--- src/rtl/pipe_stage_hs.sv ---
// Pipeline stage register with valid/ready handshake and a 2-entry skid buffer.
// Supports synchronous flush to bubbles and a saturating stall-cycle counter.
module pipe_stage_hs #(
  parameter int DATA_W = 32,
  parameter int CTRL_W = 8,
  parameter int CNT_W  = 16
) (
  input  logic              clk,
  input  logic              rst_n,
  input  logic              in_valid,
  output logic              in_ready,
  input  logic [DATA_W-1:0] in_data,
  input  logic [CTRL_W-1:0] in_ctrl,
  output logic              out_valid,
  input  logic              out_ready,
  output logic [DATA_W-1:0] out_data,
  output logic [CTRL_W-1:0] out_ctrl,
  input  logic              flush,
  input  logic              clr_cnt,
  output logic [1:0]        occupancy,
  output logic [CNT_W-1:0]  stall_cnt
);

  typedef enum logic [1:0] {
    EMPTY = 2'd0,
    ONE   = 2'd1,
    TWO   = 2'd2
  } state_t;

  state_t            state;
  logic              ready_p0;
  logic [DATA_W-1:0] main_data_p0;
  logic [CTRL_W-1:0] main_ctrl_p0;
  logic [DATA_W-1:0] skid_data_p0;
  logic [CTRL_W-1:0] skid_ctrl_p0;
  logic [CNT_W-1:0]  cnt_p0;
  logic              acc;
  logic              pop;

  function automatic logic [CNT_W-1:0] sat_inc(input logic [CNT_W-1:0] v);
    sat_inc = (&v) ? v : v + 1'b1;
  endfunction

  assign in_ready  = ready_p0;
  assign out_valid = (state != EMPTY);
  assign out_data  = main_data_p0;
  assign out_ctrl  = out_valid ? main_ctrl_p0 : '0;
  assign occupancy = state;
  assign stall_cnt = cnt_p0;

  assign acc = in_valid & ready_p0;
  assign pop = out_valid & out_ready;

  // Stage register: main entry drives the outputs, skid holds the overflow
  always_ff @(posedge clk or negedge rst_n) begin
    if (!rst_n) begin
      state        <= EMPTY;
      ready_p0     <= 1'b1;
      main_data_p0 <= '0;
      main_ctrl_p0 <= '0;
      skid_data_p0 <= '0;
      skid_ctrl_p0 <= '0;
    end else if (flush) begin
      state        <= EMPTY;
      ready_p0     <= 1'b1;
      main_ctrl_p0 <= '0;
      skid_ctrl_p0 <= '0;
    end else begin
      case (state)
        EMPTY: begin
          if (acc) begin
            main_data_p0 <= in_data;
            main_ctrl_p0 <= in_ctrl;
            state        <= ONE;
          end
          ready_p0 <= 1'b1;
        end
        ONE: begin
          if (acc && pop) begin
            main_data_p0 <= in_data;
            main_ctrl_p0 <= in_ctrl;
          end else if (acc) begin
            skid_data_p0 <= in_data;
            skid_ctrl_p0 <= in_ctrl;
            state        <= TWO;
            ready_p0     <= 1'b0;
          end else if (pop) begin
            state <= EMPTY;
          end
        end
        TWO: begin
          if (pop) begin
            main_data_p0 <= skid_data_p0;
            main_ctrl_p0 <= skid_ctrl_p0;
            state        <= ONE;
            ready_p0     <= 1'b1;
          end
        end
        default: begin
          state    <= EMPTY;
          ready_p0 <= 1'b1;
        end
      endcase
    end
  end

  // Stall counter: clear wins over increment, flush leaves it alone
  always_ff @(posedge clk or negedge rst_n) begin
    if (!rst_n) begin
      cnt_p0 <= '0;
    end else if (clr_cnt) begin
      cnt_p0 <= '0;
    end else if (out_valid && !out_ready) begin
      cnt_p0 <= sat_inc(cnt_p0);
    end
  end

endmodule
--- config.mk ---
export PLATFORM = ihp-sg13g2
export DESIGN_NAME = pipe_stage_hs
export DESIGN_NICKNAME = d
export VERILOG_FILES = /design/src/rtl/pipe_stage_hs.sv
export SDC_FILE = /design/constraint.sdc
export NUM_CORES = 1
export LEC_CHECK = 0
export BUFFER_PORTS_ARGS = -buffer_cell sg13g2_buf_2
export CAP_MARGIN = 30
export CORE_MARGIN = 25
export CORE_UTILIZATION = 59
export DETAILED_ROUTE_END_ITERATION = 12
export PLACE_DENSITY = 0.87
export SYNTH_ARGS = -nofsm -noshare
export SYNTH_HDL_FRONTEND = slang
export SYNTH_SLANG_ARGS = --single-unit
--- constraint.sdc ---
create_clock -name clk -period 3 [get_ports clk]
set_clock_uncertainty 0.1 [all_clocks]
set_input_delay 0.45 -clock clk [delete_from_list [all_inputs] [get_ports clk]]
set_output_delay 0.45 -clock clk [all_outputs]
set_load 0.01 [all_outputs]
[Yosys cells after proc, flatten, opt, wreduce, memory -nomap -nowiden]
Index checks and enable logic that the tools add are counted.
Operators by class
  bitwise operators: 4
  add/subtract/negate cells: 1
  muxes and demuxes: 28
  eq/ne operators: 13
  reductions and logical operators: 18
Operators by type and width (count)
  two-way mux 32 bit: 3
  one-hot mux 32 bit (3 select lines): 1
  two-way mux 8 bit: 8
  two-way mux 16 bit: 3
  one-hot mux 8 bit (3 select lines): 1
  adder 16 x 1 -> 16 bit (second input constant): 1
  AND reduction 16 bit: 1
  != test 3 bit (second input constant): 5
  two-way mux 2 bit: 6
  AND reduction 4 bit: 3
  != test 2 bit (second input constant): 5
  nonzero test 2 bit: 4
  one-hot mux 2 bit (3 select lines): 1
  AND reduction 3 bit: 2
  AND reduction 5 bit: 1
  two-way mux 1 bit: 4
  != test 4 bit (second input constant): 1
  nonzero test 4 bit: 1
  nonzero test 3 bit: 1
  bitwise AND 1 bit: 2
  == test 2 x 1 -> 1 bit (second input constant): 1
  == test 2 bit (second input constant): 1
  logical AND 1 bit: 2
  logical NOT 2 bit: 1
  other kinds (4): 5
Word-level totals
  input port bits: 46
  register bits: 99
  output and inout bits: 60

[Logic depth before layout (Yosys ltp)]
Gate-level depths: netlist of the first run.
  depth after elaboration: 7
  gate-level depth with buffers: 7

[Worst setup path after synthesis of the first run]
Ideal clock, no wire load.
  path type: input port to flip-flop
  from: input port out_ready
  to: register main_data_p0[0] (netlist: out_data[0])
  arrival time: 1.252 ns
  stages: 7
  setup time: 0.122 ns
  path slack: 1.526 ns
  data required time: 2.778 ns
  cell sequence: buf_4 nand2b_1 nand3b_1 buf_4 a21oi_2 buf_8 mux2_1
Between the ends
  longest elaborated chain between the ends: 4
  elaborated cells on any way between the ends: 5
Ends and longest elaborated chain
  start, declared: line 15  | input logic out_ready,
  bitwise AND 1 bit *: line 52  | assign pop = out_valid & out_ready;
  logical AND 1 bit: line 79  | if (acc && pop) begin
  != test 2 bit (no source line)
  AND reduction 5 bit (no source line) *
  end signal, assigned: line 72  | main_data_p0 <= in_data;
  end signal, assigned: line 80  | main_data_p0 <= in_data;
  end signal, assigned: line 93  | main_data_p0 <= skid_data_p0;
  end, declared: line 32  | logic [DATA_W-1:0] main_data_p0;
Mark *: on every way between the ends. The rest lies on a longest branch, timed or not.
A chain may end at the register's enable or synchronous reset.

[Final worst setup path of the first run]
  from: register state[0] (netlist: occupancy[0])
  to: register skid_data_p0[19]
Between the ends
  longest elaborated chain between the ends: 5
  elaborated cells on any way between the ends: 6
Ends and longest elaborated chain
  start, declared: line 30  | state_t state;
  start signal, assigned: line 57  | state <= EMPTY;
  start signal, assigned: line 64  | state <= EMPTY;
  start signal, assigned: line 74  | state <= ONE;
  nonzero test 2 bit: line 45  | assign out_valid = (state != EMPTY);
  bitwise AND 1 bit: line 52
  logical AND 1 bit: line 79
  NOT 1 bit (no source line)
  AND reduction 4 bit (no source line) *
  end signal, assigned: line 83  | skid_data_p0 <= in_data;
  end, declared: line 34  | logic [DATA_W-1:0] skid_data_p0;
Marks and branches as above.

==> results of run 1 <==
[cells by family (layout without fill, tap and decap cells)]
group                     count (synthesis)  count (layout)
buffers and inverters                    35             184
AOI/OAI and AO/OA                        38              38
and+or+nand+nor                         115             115
muxes                                   100             100
xor gates and xnor gates                  1               1
DFF                                      99              99
[critical path, cell delays in order (launching register included)]
cell and delay (ns):
dfrbpq_1 0.26, nor2b_2 0.20, nand3b_1 0.17, nor2_2 0.14
buf_1 0.22, buf_1 0.26, mux2_1 0.22
[power by group through the flow]
stage / Clock [µW] / Combinational, µW / Sequential [µW]
5_1_grt: 800 / 409 / 2180
4_1_cts: 751 / 378 / 2170
3_3_place_gp: 0 / 357 / 2180
2_1_floorplan: 0 / 199 / 2180
6_report: 741 / 370 / 2170
3_5_place_dp: 0 / 372 / 2180
[layer usage]
metal | track usage, % | routed length, µm | up-vias
Metal2 | 19.6 | 8910 | 1527
Metal3 | 11.7 | 7020 | 61
Metal5 | 0 | 0 | -
Metal1 | - | - | 1750
Metal4 | 0.0938 | 379 | 0
[flip-flops by register name, indices dropped and copies added, names as in the netlist]
signal / flops
stall_cnt: 16
skid_ctrl_p0: 8
out_data: 32
skid_data_p0: 32
main_ctrl_p0: 8
occupancy: 2
in_ready: 1
[area by class of cell]
class | instances | share of cell area, %
repair buffers | 145 | 12.5
clock buffers | 17 | 3.95
inverters | 9 | 0.493
multi-input cells | 254 | 33.5
flip-flops and latches | 99 | 48.8
clock inverters | 13 | 0.712
[worst paths after layout]
kind	slack [ns]	endpoint	from	cells after the start
worst max-delay path	1.31	skid_data_p0[19]$_DFFE_PN0P_	occupancy[0]$_DFFE_PN0P_	6
worst min-delay path	0.19	skid_ctrl_p0[4]$_DFFE_PN0P_	in_ctrl[4]	3
worst max register to register	1.31	skid_data_p0[19]$_DFFE_PN0P_	occupancy[0]$_DFFE_PN0P_	6
worst min register to register	0.20	skid_ctrl_p0[4]$_DFFE_PN0P_	skid_ctrl_p0[4]$_DFFE_PN0P_	2
max in group asynchronous	1.86	out_data[31]$_DFFE_PN0P_	rst_n	4
min in group asynchronous	0.24	out_data[30]$_DFFE_PN0P_	rst_n	1
[cell usage after synthesis, types with 2 or more instances]
library cell | number | area, µm²
nand3_1 | 7 | 63.5
nand3b_1 | 2 | 25.4
a221oi_1 | 10 | 145
dfrbpq_1 | 99 | 4850
o21ai_1 | 6 | 54.4
nor4_1 | 4 | 43.5
nor3_2 | 4 | 65.3
buf_8 | 7 | 165
and2_1 | 18 | 163
nor3_1 | 22 | 200
nand2b_1 | 3 | 27.2
nor2b_2 | 2 | 25.4
nand4_1 | 4 | 43.5
nor2b_1 | 8 | 72.6
inv_1 | 9 | 49.0
buf_1 | 14 | 102
and4_1 | 4 | 58.1
a21oi_1 | 19 | 172
nand2_1 | 21 | 152
mux2_1 | 100 | 1810
nor2_1 | 11 | 79.8
buf_4 | 4 | 58.1
[per-stage QoR]
step	hold WS, ns	worst slack (ns)
final	0.192	1.31
after detailed placement	0.192	1.08
after CTS	0.180	1.29
after floorplan	0.178	1.53
after global placement	0.186	1.20
after global routing	0.170	1.16
==> summary.md, run 1 <==
| Metric | Value |
|---|---|
| Cell leakage power | `0.328 µW` |
| Post-route ant nets | `0` |
| Die X | `170 µm` |
| Compound-gate portion of the synthesized area | `4.79%` |
| Gpl congestion | `0.538` |
| Most frequent cells in the layout | `buf_2, mux2_1, dfrbpq_1` |
| Starting density of the core | `60.9%` |
| Port buffer count | `105` |
| Mux cell area share after synthesis | `21.2%` |
| DIE AREA | `29,100 µm²` |
| Synth warn | `1` |
| Largest family of logic cells by synthesized area | `multiplexers` |
| Max-fanout violation count | `1` |
| Initial antenna violation count | `0` |
| Max Cap Violations | `0` |
| Dpl cells | `507` |
| Core area | `14,100 µm²` |
| Post-layout util | `70.6%` |
| Slew @ Worst Pin | `0.341 ns` |
| Minimum clock period | `1.69 ns` |
| Area of the multi-input gates | `3330 µm²` |
| Arr. time, crit path | `1.80 ns` |
| Failing checks | `max-fanout violations` |
| Distinct cells, synth | `32` |
| Post-synthesis simple-gate area fraction | `12.7%` |
| Post-synthesis register bit count | `99` |
| Number of DRC markers in iteration 0 | `159` |
| Root Driver | `buf_4` |
| Die height | `170 µm` |
| CTS Sinks | `99` |
| Power Dens Cells | `330 nW/µm²` |
| XOR/XNOR share of the synthesized area | `0.170%` |
| Final period util | `56.4%` |
| Total track usage | `7.61%` |
| Hold-fix buffers, CTS | `0` |
| Filler Cell Count | `613` |
| Share of cells above drive strength 1 | `24.8%` |
| Layout Nets | `572` |
| Clock share of power | `22.6%` |
| Mean Syn Cell Area | `22.1 µm²` |
| Sequential Power Share | `66.1%` |
| Register area share after synthesis | `56.7%` |
| Placement Rows | `31` |
| Post-DP HPWL | `12.9 mm` |
| Pin count of the biggest net entering global routing | `17` |
| Req. time, crit path | `3.11 ns` |
| Placed cell areas | `9470 µm²` |
| H-Tree Depth | `4` |
| Final setup fails | `0` |
| Ports | `106` |
| CTS tree | `done` |
| Syn Inst Count | `388` |
| Type of origin of the critical path | `flip-flop` |
| CTS buffer count | `17` |
| DR vias/cell | `6.22` |
| Area grow syn2layout | `16.0%` |
| Commonest non-fill, non-tap cell in the layout | `buf_2` |
| Sequential Area | `4850 µm²` |
| Syn nets | `434` |
| Diode count | `0` |
| Global-route wire length before repair | `24.8 mm` |
| GRT Residual Overflow | `0` |
| Top_reg_cell synth | `dfrbpq_1` |
| P_int | `2710 µW` |
| Post-Layout Inst Area | `9930 µm²` |
| Tap Cells | `0` |
| Net Sw Power | `563 µW` |
| WL per Instance | `30.4 µm` |
| Pwr Total | `3280 µW` |
| Drt pass-1 iters | `4` |
| Clock slew at reported path FFs | `0.04 ns` |
| Critical-path maximum fanout | `8` |
| Critical Path End Type | `flip-flop` |
| Post_cts resized | `0` |
| Routed WL | `16.3 mm` |
| Clock Path Buffers | `2` |
| Final Max Tran Viols | `0` |
| Max-slew headroom at the worst pin | `86.4%` |
| Hold Path Class | `in2reg` |
| Unrepaired setup endpoints after global routing | `no` |
| Comb pwr share | `11.3%` |
| Setup_tns | `0 ns` |
| Clk Latency, worst-skew pair | `0.33 ns` |
| Critical path class | `reg2reg` |
| Status | `complete, but fails checks` |
| Post-Syn Area | `8560 µm²` |
| Number of global-route vias before repair | `3,574` |
| Fin cells | `537` |
| Vias | `3,338` |
| # Post-CTS Setup Buffers | `0` |
| Peak VDD IR | `6.95 mV` |
| Final Hold Violating Endpoints | `0` |
| Switching Share | `17.2%` |
| Fmax | `591 MHz` |
| Residual DRC | `0` |
Power figures use the tool's default switching activity.
==> inputs of run 2 (changes only) <==
- ABC_AREA: default -> 1
- CORE_UTILIZATION: 59 -> 55
- PLACE_DENSITY: 0.87 -> 0.82
- clock period: 3 -> 1.7 ns (I/O delays scaled with it)
==> summary.md, run 2 <==
| Metric | Value |
|---|---|
| Status | `complete, but fails checks (unchanged)` |
| Failing checks | `max-fanout violations, negative setup slack (was max-fanout violations)` |
| Area grow syn2layout | `29.2% (was 16.0%)` |
| Largest area contributor in the netlist | `dfrbpq_1 (unchanged)` |
| Hold path depth | `3 (unchanged)` |
| Hold Slack | `0.00973 ns (was 0.192 ns)` |
| Ports | `106 (unchanged)` |
| Distinct cells, synth | `16 (was 32)` |
| Die X | `175 µm (was 170 µm)` |
| Hold endpoint | `skid_data_p0[11]$_DFFE_PN0P_ (was skid_ctrl_p0[4]$_DFFE_PN0P_)` |
| Register area share after synthesis | `56.5% (was 56.7%)` |
| Arr. time, crit path | `1.85 ns (was 1.80 ns)` |
| DR vias/cell | `5.61 (was 6.22)` |
| Mean Syn Cell Area | `15.1 µm² (was 22.1 µm²)` |
| Final period util | `102% (was 56.4%)` |
| Number of DRC markers in iteration 0 | `293 (was 159)` |
| Critical path class | `reg2reg (unchanged)` |
| Reg2reg path depth | `12 (was 6)` |
| Pre-CTS WS | `-0.0120 ns (was 1.08 ns)` |
| Metal4 WL | `520 µm (was 379 µm)` |
| Critical Path End Type | `flip-flop (unchanged)` |
| CTS tree | `done (unchanged)` |
| WL per Instance | `23.3 µm (was 30.4 µm)` |
| Clock Path Buffers | `2 (unchanged)` |
| Metal2 WL | `10.3 mm (was 8.91 mm)` |
| Routed WL | `18.4 mm (was 16.3 mm)` |
| Dpl cells | `714 (was 507)` |
| H-Tree Depth | `4 (unchanged)` |
| Tap Cells | `0 (unchanged)` |
| Placement Rows | `32 (was 31)` |
| Unrepaired setup endpoints after global routing | `yes (was no)` |
| Root Driver | `buf_4 (unchanged)` |
| Post-Layout Inst Area | `11,100 µm² (was 9930 µm²)` |
| Fmax | `577 MHz (was 591 MHz)` |
| Number of global-route vias before repair | `4,454 (was 3,574)` |
| Max Cap Violations | `0 (unchanged)` |
| Ranking of synthesized cells by area | `dfrbpq_1, a21oi_1, nor2_1 (was dfrbpq_1, mux2_1, nor3_1)` |
| Origin of the worst min-delay path | `in_data[11] (was in_ctrl[4])` |
| RR Startpoint | `stall_cnt[2]$_DFFE_PN0P_ (was occupancy[0]$_DFFE_PN0P_)` |
| Clock slew at reported path FFs | `0.04 ns (about the same)` |
| Critical-path maximum fanout | `8 (unchanged)` |
| Drt pass-1 iters | `4 (unchanged)` |
| Global-route wire length before repair | `29.0 mm (was 24.8 mm)` |
| Layout Nets | `828 (was 572)` |
| Reg2Reg Capture Point | `stall_cnt[7]$_DFFE_PN0P_ (was skid_data_p0[19]$_DFFE_PN0P_)` |
| Flop-to-flop setup slack | `-0.03 ns (was 1.31 ns)` |
| Core area | `15,000 µm² (was 14,100 µm²)` |
| Wire length on Metal3 | `7.63 mm (was 7.02 mm)` |
| Post-Syn Area | `8580 µm² (was 8560 µm²)` |
| Final setup fails | `14 (was 0)` |
| Req. time, crit path | `1.82 ns (was 3.11 ns)` |
| Final WS setup | `-0.0319 ns (was 1.31 ns)` |
| GRT Residual Overflow | `0 (unchanged)` |
| CTS buffer count | `17 (unchanged)` |
| Post-route ant nets | `0 (unchanged)` |
| Total track usage | `8.12% (was 7.61%)` |
| Max-fanout violation count | `1 (unchanged)` |
| Peak VDD IR | `14.3 mV (was 6.95 mV)` |
| Pin count of the biggest net entering global routing | `17 (unchanged)` |
| Die height | `175 µm (was 170 µm)` |
| Fin cells | `793 (was 537)` |
| Share of cells above drive strength 1 | `20.9% (was 24.8%)` |
| Max-slew headroom at the worst pin | `89.3% (was 86.4%)` |
| Slew @ Worst Pin | `0.269 ns (was 0.341 ns)` |
| Syn nets | `613 (was 434)` |
| DIE AREA | `30,600 µm² (was 29,100 µm²)` |
| Top cells by count, synth | `nor2_1, dfrbpq_1, a21oi_1 (was mux2_1, dfrbpq_1, nor3_1)` |
| Diode count | `0 (unchanged)` |
| Synth warn | `1 (unchanged)` |
| Port buffer count | `105 (unchanged)` |
| Type of origin of the critical path | `flip-flop (unchanged)` |
| Top_reg_cell synth | `dfrbpq_1 (unchanged)` |
| Placed cell areas | `9860 µm² (was 9470 µm²)` |
| Hold Path Class | `in2reg (unchanged)` |
| Area share of the largest cell type after synthesis | `56.5% (was 56.7%)` |
| Power Dens Cells | `695 nW/µm² (was 330 nW/µm²)` |
| Starting density of the core | `57.0% (was 60.9%)` |
| Final Hold Violating Endpoints | `0 (unchanged)` |
| Minimum clock period | `1.73 ns (was 1.69 ns)` |
| Initial antenna violation count | `0 (unchanged)` |
| Most frequent cells in the layout | `nor2_1, buf_2, dfrbpq_1 (was buf_2, mux2_1, dfrbpq_1)` |
| Cell leakage power | `0.325 µW (was 0.328 µW)` |
| Residual DRC | `0 (unchanged)` |
| CTS Sinks | `99 (unchanged)` |
| Pwr Total | `7700 µW (was 3280 µW)` |
| Syn Inst Count | `567 (was 388)` |
| Vias | `4,450 (was 3,338)` |
| Final Max Tran Viols | `0 (unchanged)` |
| Gpl congestion | `0.544 (was 0.538)` |
| Post-synthesis register bit count | `99 (unchanged)` |
| Post-DP HPWL | `13.8 mm (was 12.9 mm)` |
| Most frequent cell after synthesis | `nor2_1 (was mux2_1)` |
| Clk Latency, worst-skew pair | `0.34 ns (was 0.33 ns)` |
## run 2: cell count changes after synthesis, sizes merged, moves of 6 or more
cell / before / now
nor2: 12 / 111
o21ai: 6 / 46
nor2b: 10 / 0
buf: 26 / 32
mux2: 100 / 0
inv: 9 / 71
a221oi: 10 / 0
nor3: 26 / 17
nand2: 21 / 78
nand3: 7 / 17
and2: 18 / 0
a21oi: 20 / 89
## run 2: how the worst max path moves through the flow
stage / startpoint / end / depth (start not counted)
6_report: stall_cnt[2]$_DFFE_PN0P_ / stall_cnt[7]$_DFFE_PN0P_ / 12
5_1_grt: stall_cnt[2]$_DFFE_PN0P_ / stall_cnt[3]$_DFFE_PN0P_ / 11
4_1_cts: stall_cnt[1]$_DFFE_PN0P_ / stall_cnt[5]$_DFFE_PN0P_ / 11
3_5_place_dp: stall_cnt[1]$_DFFE_PN0P_ / stall_cnt[8]$_DFFE_PN0P_ / 11
3_3_place_gp: stall_cnt[0]$_DFFE_PN0P_ / stall_cnt[10]$_DFFE_PN0P_ / 11
2_1_floorplan: stall_cnt[1]$_DFFE_PN0P_ / stall_cnt[14]$_DFFE_PN0P_ / 12
## run 2: power breakdown
part / internal, µW / switching [µW]
clock: 733 / 581
sequential: 4300 / 268
combinational: 773 / 1040
total: 5810 / 1890
## run 2: kinds of logic after synthesis
family / share of synthesized area, %
compound gates: 14.4
buf+inv: 7.49
flops: 56.5
simple gates: 21.6
## run 2: critical path: stages, from the launching register on
cell	delay, ns
dfrbpq_2	0.20
inv_1	0.06
nor3_2	0.11
nand4_1	0.16
nor3_2	0.13
nand4_1	0.15
nor3_2	0.15
nand3_1	0.16
nand2_2	0.10
nand2_2	0.09
buf_8	0.11
nand2_2	0.04
nand2_2	0.04
## run 2: repair_timing
| item | 4_1_cts | 5_1_grt |
|---|---|---|
| endpoints found under the hold margin | 32 | 4 |
| hold buffers | 32 | 4 |
| resized for setup | 1 | 12 |
| pin swaps | 1 | 5 |
| setup buffers | 1 | 12 |
| setup endpoints to repair | 10 | 32 |
## run 2: cell type report
cell class | count | area [µm²]
clock inverter | 13 | 70.8
timing repair buffer | 228 | 2270
inverter | 71 | 386
clock buffer | 17 | 392
multi-input combinational | 365 | 3100
sequential | 99 | 4860
fill | 673 | 3960
## run 2: layer usage
metal | track usage, % | share of wire (%)
Metal2 | 21.4 | 56
Metal3 | 12.0 | 41
Metal4 | 0.174 | 2.8
Metal5 | 0 | 0.033
## run 2: stage by stage
stage,util (%),setup TNS (ns)
final,73.7,-0.309
after global routing,73.7,-2.47
after global placement,65.6,0
after detailed placement,65.6,-0.0348
after floorplan,-,0
after CTS,72.2,0
